**src/rtl/matrix_store_ctrl.sv**
```systemverilog
// Matrix store: staged row-major writes committed atomically into a slot pool
// bucketed by (rows,cols); reads stream one bucket ordinal. Option: MATRIX_STORE_OVERWRITE_EN.
module matrix_store_ctrl #(
  parameter int DATA_WIDTH   = 8,
  parameter int MAX_SIZE     = 5,
  parameter int MATRIX_NUM   = 8,
  parameter int MAX_PER_SIZE = 4,
  localparam int SLOT_W = (MATRIX_NUM > 1) ? $clog2(MATRIX_NUM) : 1,
  localparam int ORD_W  = $clog2(MAX_PER_SIZE + 1),
  localparam int RIDX_W = (ORD_W > 1) ? ORD_W - 1 : 1,
  localparam int UC_W   = $clog2(MATRIX_NUM + 1)
) (
  input  logic                  clk,
  input  logic                  rst,
  output logic                  idle_o,
  input  logic                  wr_start_i,
  input  logic [2:0]            wr_row_i,
  input  logic [2:0]            wr_col_i,
  input  logic                  wr_valid_i,
  output logic                  wr_ready_o,
  input  logic [DATA_WIDTH-1:0] wr_data_i,
  output logic                  wr_done_o,
  output logic                  wr_err_o,
  output logic [SLOT_W-1:0]     wr_slot_o,
  input  logic                  rd_req_i,
  input  logic [2:0]            rd_row_i,
  input  logic [2:0]            rd_col_i,
  input  logic [RIDX_W-1:0]     rd_idx_i,
  output logic                  rd_valid_o,
  input  logic                  rd_ready_i,
  output logic [DATA_WIDTH-1:0] rd_data_o,
  output logic                  rd_last_o,
  output logic                  rd_err_o,
  output logic [2:0]            rd_dim_row_o,
  output logic [2:0]            rd_dim_col_o,
  input  logic [2:0]            cnt_row_i,
  input  logic [2:0]            cnt_col_i,
  output logic [ORD_W-1:0]      cnt_out_o,
  output logic [UC_W-1:0]       used_cnt_o
);
  localparam int NE    = MAX_SIZE * MAX_SIZE;
  localparam int CNT_W = $clog2(NE + 1);
  localparam int BK_W  = (NE > 1) ? $clog2(NE) : 1;
  localparam logic [2:0]       MAXS = 3'(MAX_SIZE);
  localparam logic [ORD_W-1:0] MAXP = ORD_W'(MAX_PER_SIZE);

  localparam logic [1:0] S_IDLE = 2'd0, S_FILL = 2'd1, S_COMMIT = 2'd2, S_RD = 2'd3;

  function automatic logic dims_ok(input logic [2:0] r, input logic [2:0] c);
    return (r != 3'd0) && (r <= MAXS) && (c != 3'd0) && (c <= MAXS);
  endfunction

  function automatic logic [BK_W-1:0] bidx(input logic [2:0] r, input logic [2:0] c);
    return BK_W'((int'(r) - 1) * MAX_SIZE + int'(c) - 1);
  endfunction

  logic [1:0]            state_q;
  logic [DATA_WIDTH-1:0] mem_q   [MATRIX_NUM][NE];
  logic [DATA_WIDTH-1:0] stage_q [NE];
  logic [SLOT_W-1:0]     list_q  [NE][MAX_PER_SIZE];
  logic [ORD_W-1:0]      bcnt_q  [NE];
  logic [MATRIX_NUM-1:0] used_q;
  logic [UC_W-1:0]       used_cnt_q;
  logic [2:0]            w_row_q, w_col_q, rd_row_q, rd_col_q;
  logic [CNT_W-1:0]      w_n_q, w_elem_q, rd_n_q, rd_elem_q;
  logic [SLOT_W-1:0]     rd_slot_q, wr_slot_q;
  logic [ORD_W-1:0]      cnt_q;
  logic                  wr_done_q, wr_err_q, rd_err_q;

  logic [BK_W-1:0]   wb, rb;
  logic              free_found, cm_ok, cm_evict;
  logic [SLOT_W-1:0] free_slot, cm_slot;

  assign wb = bidx(w_row_q, w_col_q);
  assign rb = bidx(rd_row_i, rd_col_i);

  always_comb begin
    free_found = 1'b0;
    free_slot  = '0;
    for (int i = MATRIX_NUM - 1; i >= 0; i--) begin
      if (!used_q[i]) begin
        free_found = 1'b1;
        free_slot  = SLOT_W'(i);
      end
    end
  end

  // Commit decision: append into a free slot, or (optionally) recycle the bucket's oldest slot.
  always_comb begin
    cm_ok    = 1'b0;
    cm_evict = 1'b0;
    cm_slot  = free_slot;
    if (bcnt_q[wb] != MAXP) begin
      cm_ok = free_found;
    end else begin
`ifdef MATRIX_STORE_OVERWRITE_EN
      cm_ok    = 1'b1;
      cm_evict = 1'b1;
      cm_slot  = list_q[wb][0];
`endif
    end
  end

  always_ff @(posedge clk) begin
    if (!rst) begin
      if (state_q == S_FILL && wr_valid_i) stage_q[w_elem_q] <= wr_data_i;
      if (state_q == S_COMMIT && cm_ok) begin
        for (int e = 0; e < NE; e++) mem_q[cm_slot][e] <= stage_q[e];
        if (cm_evict) begin
          for (int k = 0; k < MAX_PER_SIZE - 1; k++) list_q[wb][k] <= list_q[wb][k+1];
          list_q[wb][MAX_PER_SIZE-1] <= cm_slot;
        end else begin
          list_q[wb][bcnt_q[wb]] <= cm_slot;
        end
      end
    end
  end

  always_ff @(posedge clk) begin
    if (rst) begin
      state_q    <= S_IDLE;
      used_q     <= '0;
      used_cnt_q <= '0;
      for (int b = 0; b < NE; b++) bcnt_q[b] <= '0;
      w_row_q    <= '0;
      w_col_q    <= '0;
      w_n_q      <= '0;
      w_elem_q   <= '0;
      rd_row_q   <= '0;
      rd_col_q   <= '0;
      rd_n_q     <= '0;
      rd_elem_q  <= '0;
      rd_slot_q  <= '0;
      wr_slot_q  <= '0;
      cnt_q      <= '0;
      wr_done_q  <= 1'b0;
      wr_err_q   <= 1'b0;
      rd_err_q   <= 1'b0;
    end else begin
      wr_done_q <= 1'b0;
      wr_err_q  <= 1'b0;
      rd_err_q  <= 1'b0;
      cnt_q     <= dims_ok(cnt_row_i, cnt_col_i) ? bcnt_q[bidx(cnt_row_i, cnt_col_i)] : '0;
      case (state_q)
        S_IDLE: begin
          if (wr_start_i) begin
            if (dims_ok(wr_row_i, wr_col_i)) begin
              w_row_q  <= wr_row_i;
              w_col_q  <= wr_col_i;
              w_n_q    <= CNT_W'(wr_row_i) * CNT_W'(wr_col_i);
              w_elem_q <= '0;
              state_q  <= S_FILL;
            end else begin
              wr_err_q <= 1'b1;
            end
          end else if (rd_req_i) begin
            if (dims_ok(rd_row_i, rd_col_i) && (ORD_W'(rd_idx_i) < bcnt_q[rb])) begin
              rd_slot_q <= list_q[rb][rd_idx_i];
              rd_row_q  <= rd_row_i;
              rd_col_q  <= rd_col_i;
              rd_n_q    <= CNT_W'(rd_row_i) * CNT_W'(rd_col_i);
              rd_elem_q <= '0;
              state_q   <= S_RD;
            end else begin
              rd_err_q <= 1'b1;
            end
          end
        end
        S_FILL: begin
          if (wr_valid_i) begin
            if (w_elem_q == w_n_q - CNT_W'(1)) state_q <= S_COMMIT;
            else w_elem_q <= w_elem_q + CNT_W'(1);
          end
        end
        S_COMMIT: begin
          if (cm_ok) begin
            wr_done_q <= 1'b1;
            wr_slot_q <= cm_slot;
            if (!cm_evict) begin
              used_q[cm_slot] <= 1'b1;
              used_cnt_q      <= used_cnt_q + UC_W'(1);
              bcnt_q[wb]      <= bcnt_q[wb] + ORD_W'(1);
            end
          end else begin
            wr_err_q <= 1'b1;
          end
          state_q <= S_IDLE;
        end
        default: begin
          if (rd_ready_i) begin
            if (rd_last_o) state_q <= S_IDLE;
            else rd_elem_q <= rd_elem_q + CNT_W'(1);
          end
        end
      endcase
    end
  end

  assign idle_o       = (state_q == S_IDLE);
  assign wr_ready_o   = (state_q == S_FILL);
  assign rd_valid_o   = (state_q == S_RD);
  assign rd_data_o    = rd_valid_o ? mem_q[rd_slot_q][rd_elem_q] : '0;
  assign rd_last_o    = rd_valid_o && (rd_elem_q == rd_n_q - CNT_W'(1));
  assign rd_dim_row_o = rd_row_q;
  assign rd_dim_col_o = rd_col_q;
  assign wr_done_o    = wr_done_q;
  assign wr_err_o     = wr_err_q;
  assign wr_slot_o    = wr_slot_q;
  assign rd_err_o     = rd_err_q;
  assign cnt_out_o    = cnt_q;
  assign used_cnt_o   = used_cnt_q;
endmodule

```
**config.mk**
```make
export PLATFORM = ihp-sg13g2
export DESIGN_NAME = matrix_store_ctrl
export DESIGN_NICKNAME = d
export VERILOG_FILES = /design/src/rtl/matrix_store_ctrl.sv
export SDC_FILE = /design/constraint.sdc
export NUM_CORES = 2
export LEC_CHECK = 0
export BUFFER_PORTS_ARGS = -buffer_cell sg13g2_buf_2
export CORE_ASPECT_RATIO = 1.25
export CORE_MARGIN = 20
export CORE_UTILIZATION = 40
export CTS_BUF_LIST = sg13g2_buf_4 sg13g2_buf_8
export CTS_CLUSTER_SIZE = 6
export DETAILED_ROUTE_END_ITERATION = 10
export HOLD_SLACK_MARGIN = 0.1
export PLACE_DENSITY_LB_ADDON = 0.08
export SYNTH_ARGS = -nofsm -noshare
export SYNTH_HDL_FRONTEND = slang
export SYNTH_SLANG_ARGS = --single-unit
```
**constraint.sdc**
```tcl
create_clock -name clk -period 6.3 [get_ports clk]
set_clock_uncertainty 0.2 [all_clocks]
set_input_delay 0.945 -clock clk [delete_from_list [all_inputs] [get_ports clk]]
set_output_delay 0.945 -clock clk [all_outputs]
set_load 0.02 [all_outputs]
```
; ---- Word-level counts from Yosys, hierarchy flattened
; Memories as Yosys holds them, arrays and structs flattened. A register that Yosys moved wholly into a read port is not among the register bits.
; Index checks and enable logic that the tools add are counted.
[totals]
regBits = 55
mem_bits_rw = 2175
inputBits = 34
output_inout_bits = 31
elab_cells = 187
memories = 4
[op_classes]
addsub = 15
mul = 5
magnitude_cmp = 13
n_eq_ne = 18
muxes = 71
bitwise = 9
n_reduce_logical = 36
[memory_table]
columns = name, words, width, rd, rd_clocked_by_memory_dff, write_ports, line_no
row1 = mem_q, 8, 200, 1, 1, 1, 58  ; logic [DATA_WIDTH-1:0] mem_q [MATRIX_NUM][NE];
row2 = list_q, 25, 12, 1, 0, 1, 60  ; logic [SLOT_W-1:0] list_q [NE][MAX_PER_SIZE];
row3 = stage_q, 25, 8, 25, 0, 1, 59  ; logic [DATA_WIDTH-1:0] stage_q [NE];
row4 = bcnt_q, 25, 3, 3, 1, 25, 61  ; logic [ORD_W-1:0] bcnt_q [NE];
[op_table]
columns = cell, n
row1 = 5-bit two-way mux, 10
row2 = 3-bit two-way mux, 14
row3 = 8-bit binary-select mux with 5-bit select, 1
row4 = 1-bit two-way mux, 27
row5 = 8-bit two-way mux, 3
row6 = 5-bit case mux with 2 select lines, 2
row7 = "3-bit less-or-equal comparator, second input constant", 6
row8 = 3-bit nonzero test, 6
row9 = 2-bit two-way mux, 8
row10 = 5-bit by 4-bit adder with 5-bit output, 3
row11 = 1-bit logical AND, 15
row12 = "4-bit by 4-bit multiplier with 5-bit output, second input constant", 3
row13 = "5-bit by 2-bit subtractor with 5-bit output, second input constant", 3
row14 = 12-bit two-way mux, 1
row15 = "3-bit by 1-bit subtractor with 4-bit output, second input constant", 3
row16 = "5-bit by 1-bit adder with 5-bit output, second input constant", 2
row17 = 5-bit equality test, 2
row18 = 3-bit by 3-bit multiplier with 5-bit output, 2
row19 = "2-bit by 1-bit != test with 1-bit output, second input constant", 5
row20 = "5-bit by 1-bit subtractor with 5-bit output, second input constant", 2
row21 = "2-bit != test, second input constant", 4
row22 = 8-bit OR, 1
row23 = 4-bit nonzero test, 2
row24 = 7-bit AND reduction, 1
row25 = 33 further kinds, 41

; ---- Longest topological paths before layout
[depth]
depth_word = 15
ltp_mapped = 20
depth_no_buf = 10

; ---- Least setup slack after synthesis
; OpenSTA, ideal clock, no wires.
[synth_path]
path_type = register -> output
start = reg (tool-made name)
end = out rd_data_o[6]
arrival_time_ns = 2.003
t_required_ns = 5.155
slack_ns = 3.152
stages_incl_launch_ff = 11
path_buffers = 5
cell_sequence = dfrbpq_1 > buf_1 > buf_2 > buf_2 > buf_2 > buf_1 > mux4_1 > mux4_1 > mux4_1 > a221oi_1 > nor3_1
[synth_lines]
columns = element, line_no
row1 = "end, declared", 31  ; output logic [DATA_WIDTH-1:0] rd_data_o,

; ---- Final worst setup path
[layout_path]
start = reg w_row_q[1]
end = mem mem_q[4][62] in the netlist's numbering
[layout_via]
elab_chain_cells = 11
[layout_lines]
columns = element, line_no
row1 = "start, declared", 64  ; logic [2:0] w_row_q, w_col_q, rd_row_q, rd_col_q;
row2 = "start signal, assigned", 148  ; w_row_q <= wr_row_i;
row3 = 3-bit by 1-bit subtractor with 4-bit output, 54  ; return BK_W'((int'(r) - 1) * MAX_SIZE + int'(c) - 1);
row4 = 4-bit by 4-bit multiplier with 5-bit output, 54
row5 = 5-bit by 4-bit adder with 5-bit output, 54
row6 = 5-bit by 2-bit subtractor with 5-bit output, 54
row7 = memory 25 x 3 bit, --
row8 = 3-bit != test, 93  ; if (bcnt_q[wb] != MAXP) begin
row9 = 1-bit two-way mux, 93
row10 = 1-bit logical AND, 107  ; if (state_q == S_COMMIT && cm_ok) begin
row11 = 1-bit two-way mux, 107
row12 = 1-bit two-way mux, 105  ; if (!rst) begin
row13 = 1-bit two-way mux (not written as such), 108  ; for (int e = 0; e < NE; e++) mem_q[cm_slot][e] <= stage_q[e];
row14 = "end, declared", 58
; Every way passes these cells.

==> results.json <==
{
  "fillers": 27522,
  "synthDistinctLibCells": 38,
  "power_density_nw_per_um2": 137,
  "grt_max_degree": 9,
  "synth_top_cell_by_area": "dfrbpq_1",
  "clock_path_buffers": 4,
  "synth_top_area_share_pct": 55.8,
  "ys_seq_area_share_pct": 55.8,
  "first_pass_iters": 5,
  "drt-initial-drc-count": 2625,
  "yosys_register_bits": 2257,
  "final_cell_mix": "2,282 x mux2_1, 2,257 x dfrbpq_1, 2,257 x tiehi, 903 x buf_1, 601 x mux4_1",
  "dieArea_um2": 554000,
  "endpoint": "mem_q[4][62]",
  "drt-metal2-wl_um": 222000,
  "max_freq_mhz": 190,
  "antenna_found_initial": 4,
  "core_um2": 492000,
  "grt_setup_unrepaired": "no",
  "critPathMaxFanout": 8,
  "crit_path_cell_trace": "xor2_1 > xor2_1 > buf_1 > buf_1 > mux4_1 > a22oi_1 > and4_1 > nand3b_1 > nand2b_1 > nor3_1 > buf_2 > buf_1 > buf_1 > mux2_1",
  "crit_path_end_kind": "flop",
  "r2r-start": "w_row_q[1]",
  "insertion_delay_ps": 540,
  "worst_r2r_endpoint": "mem_q[4][62]",
  "post-route-min-period_ps": 5260,
  "track_usage_pct": 9.30,
  "maxCapViolations": 0,
  "hp-class": "reg -> reg",
  "worstSetupPathType": "reg -> reg",
  "wirelength_um": 409000,
  "yosys_warnings": 1,
  "taps": 0,
  "syn2layout_area_growth_pct": 12.2,
  "dp_slack_ps": 983,
  "status": "finished clean",
  "cts_buffers": 450,
  "grt_pass1_vias": 69590,
  "grt_overflow": 0,
  "stdcell_count": 10225,
  "synth_area_per_cell_um2": 26.6,
  "period_share_pct": 83.4,
  "clock-sinks": 2257,
  "path_clk_slew_ps": 30,
  "rows": 207,
  "cpMostUsedCell": "buf_1",
  "tns_ps": 0,
  "via_count": 62966,
  "start_util_pct": 40.2,
  "cts-htree-levels": 6,
  "post_drt_wl_per_cell_um": 40.0,
  "cts_tree": "done",
  "port_buffers": 64,
  "maxSlewHeadroom_pct": 40.7,
  "ant_nets": 0,
  "arrival_ps": 5440,
  "metal4_length_um": 8790,
  "top_layer_used": "Metal5",
  "syn_area_um2": 198000,
  "critical_path.startpoint_type": "flop",
  "place.gp.congestion": 0.493,
  "cp_slowest_stage_delay_ps": 1140,
  "post-dp-hpwl_um": 305000,
  "cts_setup_buffers": 0,
  "cp.required_ps": 6490,
  "finalSetupViolCount": 0,
  "drv_fanout": 0,
  "ios": 65,
  "holdBufCountCts": 17,
  "slew_viol_final": 0,
  "finalHoldViolCount": 0,
  "placed_cells": 9748,
  "r2r_cells": 14,
  "worst_pin_slew_ps": 1490,
  "crit_slowest_cell": "nor3_1",
  "fin_ws_ps": 1040,
  "drive_gt1_share_pct": 5.82,
  "chipWidth_um": 669,
  "synth_ff_type": "dfrbpq_1",
  "nets": 10251,
  "p_leak_nw": 18100,
  "post-route-drc-count": 0,
  "synthTopCellsByArea": "dfrbpq_1 56%, mux2_1 21%, mux4_1 12%, buf_1 2.3%, buf_8 2.0%",
  "power.total_w": 0.0303,
  "finish.utilization_pct": 45.1,
  "layout_commonest_cell": "mux2_1",
  "synthCells": 7456,
  "via_per_inst": 6.16,
  "die_y_um": 827,
  "grt_pass1_wl_um": 590000,
  "cp-startpoint": "w_row_q[1]",
  "dr_wl_metal3_um": 178000,
  "post_cts_resized": 0,
  "cts_root_buf": "buf_8",
  "rrSetupSlack_ps": 1040,
  "peakVddDrop_mv": 3.14
}
## per-stage QoR
step	instance area [um2]	hold WS, ps
3_5_place_dp	211000	77.5
2_1_floorplan	214000	62.2
5_1_grt	222000	119
4_1_cts	222000	102
3_3_place_gp	211000	73.2
6_report	222000	96.7
## cell type report
class | instances | area, um2 | area share (%)
flip-flops and latches | 2257 | 111000 | 49.8
multi-input cells | 4159 | 76200 | 34.3
tie cells | 2257 | 16400 | 7.37
clock buffers | 457 | 10800 | 4.85
repair buffers | 1040 | 8010 | 3.61
inverters | 52 | 285 | 0.128
clock inverters | 2 | 16.3 | 0.00735
diodes | 1 | 5.44 | 0.00245
## cell usage after synthesis (16+ instances only)
library cell and n:
and2_1 69, buf_1 632, dfrbpq_1 2257, nand4_1 37, a221oi_1 52, nor2_1 127
mux2_1 2282, buf_4 58, nor2b_1 100, a22oi_1 37, nand3_1 80, buf_2 115
nand2b_1 73, a21oi_1 105, nor3_1 53, nand3b_1 16, o21ai_1 169, nand2_1 238
inv_1 51, mux4_1 601, or2_1 17, buf_8 167
## cell families (layout without fill, tap and decap cells)
group	after synthesis	after routing	share of synthesized area, %
XOR/XNOR	27	27	0.198
AND/OR/NAND/NOR	874	874	3.87
buffers and inverters	1039	1551	5.74
flip-flops	2257	2257	55.8
other	1	2258	0.00366
multiplexers	2883	2883	32.5
AO/OA/AOI/OAI	375	375	1.92
## sequential cells by signal (all words and copies together) (netlist names), 4 cells and up, named ones only
signal,count
bcnt_q,96
list_q,300
mem_q,1600
rd_elem_q,5
rd_n_q,5
stage_q,200
used_cnt_o,4
used_q,8
w_elem_q,5
w_n_q,5
## power breakdown
group          total [W]  switching [W]  internal [W]
combinational    0.00144       0.000831      0.000603
clock            0.00932        0.00398       0.00532
sequential        0.0196      0.0000517        0.0195
total             0.0303        0.00486        0.0255
## critical path: cells and delay by family (launching register included)
kind / cells / cell delay, ps
AOI/OAI and AO/OA: 1 / 130
buffers and inverters: 5 / 1590
and+or+nand+nor: 4 / 1780
DFF: 1 / 240
muxes: 2 / 490
xor gates and xnor gates: 2 / 650
## worst min-delay path by stage
stage                    endpoint  cells past startpoint           from
global route        mem_q[7][121]                      1  stage_q[9][1]
floorplan           list_q[1][11]                      2  list_q[1][11]
global placement    list_q[6][11]                      2  list_q[6][11]
finish              list_q[9][11]                      2  list_q[9][11]
detailed placement  list_q[2][11]                      2  list_q[2][11]
CTS                 list_q[9][11]                      2  list_q[9][11]
## layer usage
layer / track usage, % / vias to the layer above
Metal2: 22.5 / 29485
Metal4: 0.395 / 6
Metal1: - / 32777
Metal3: 14.9 / 698
Metal5: 0 / -
Note: power is estimated with default switching activity, not from simulation.
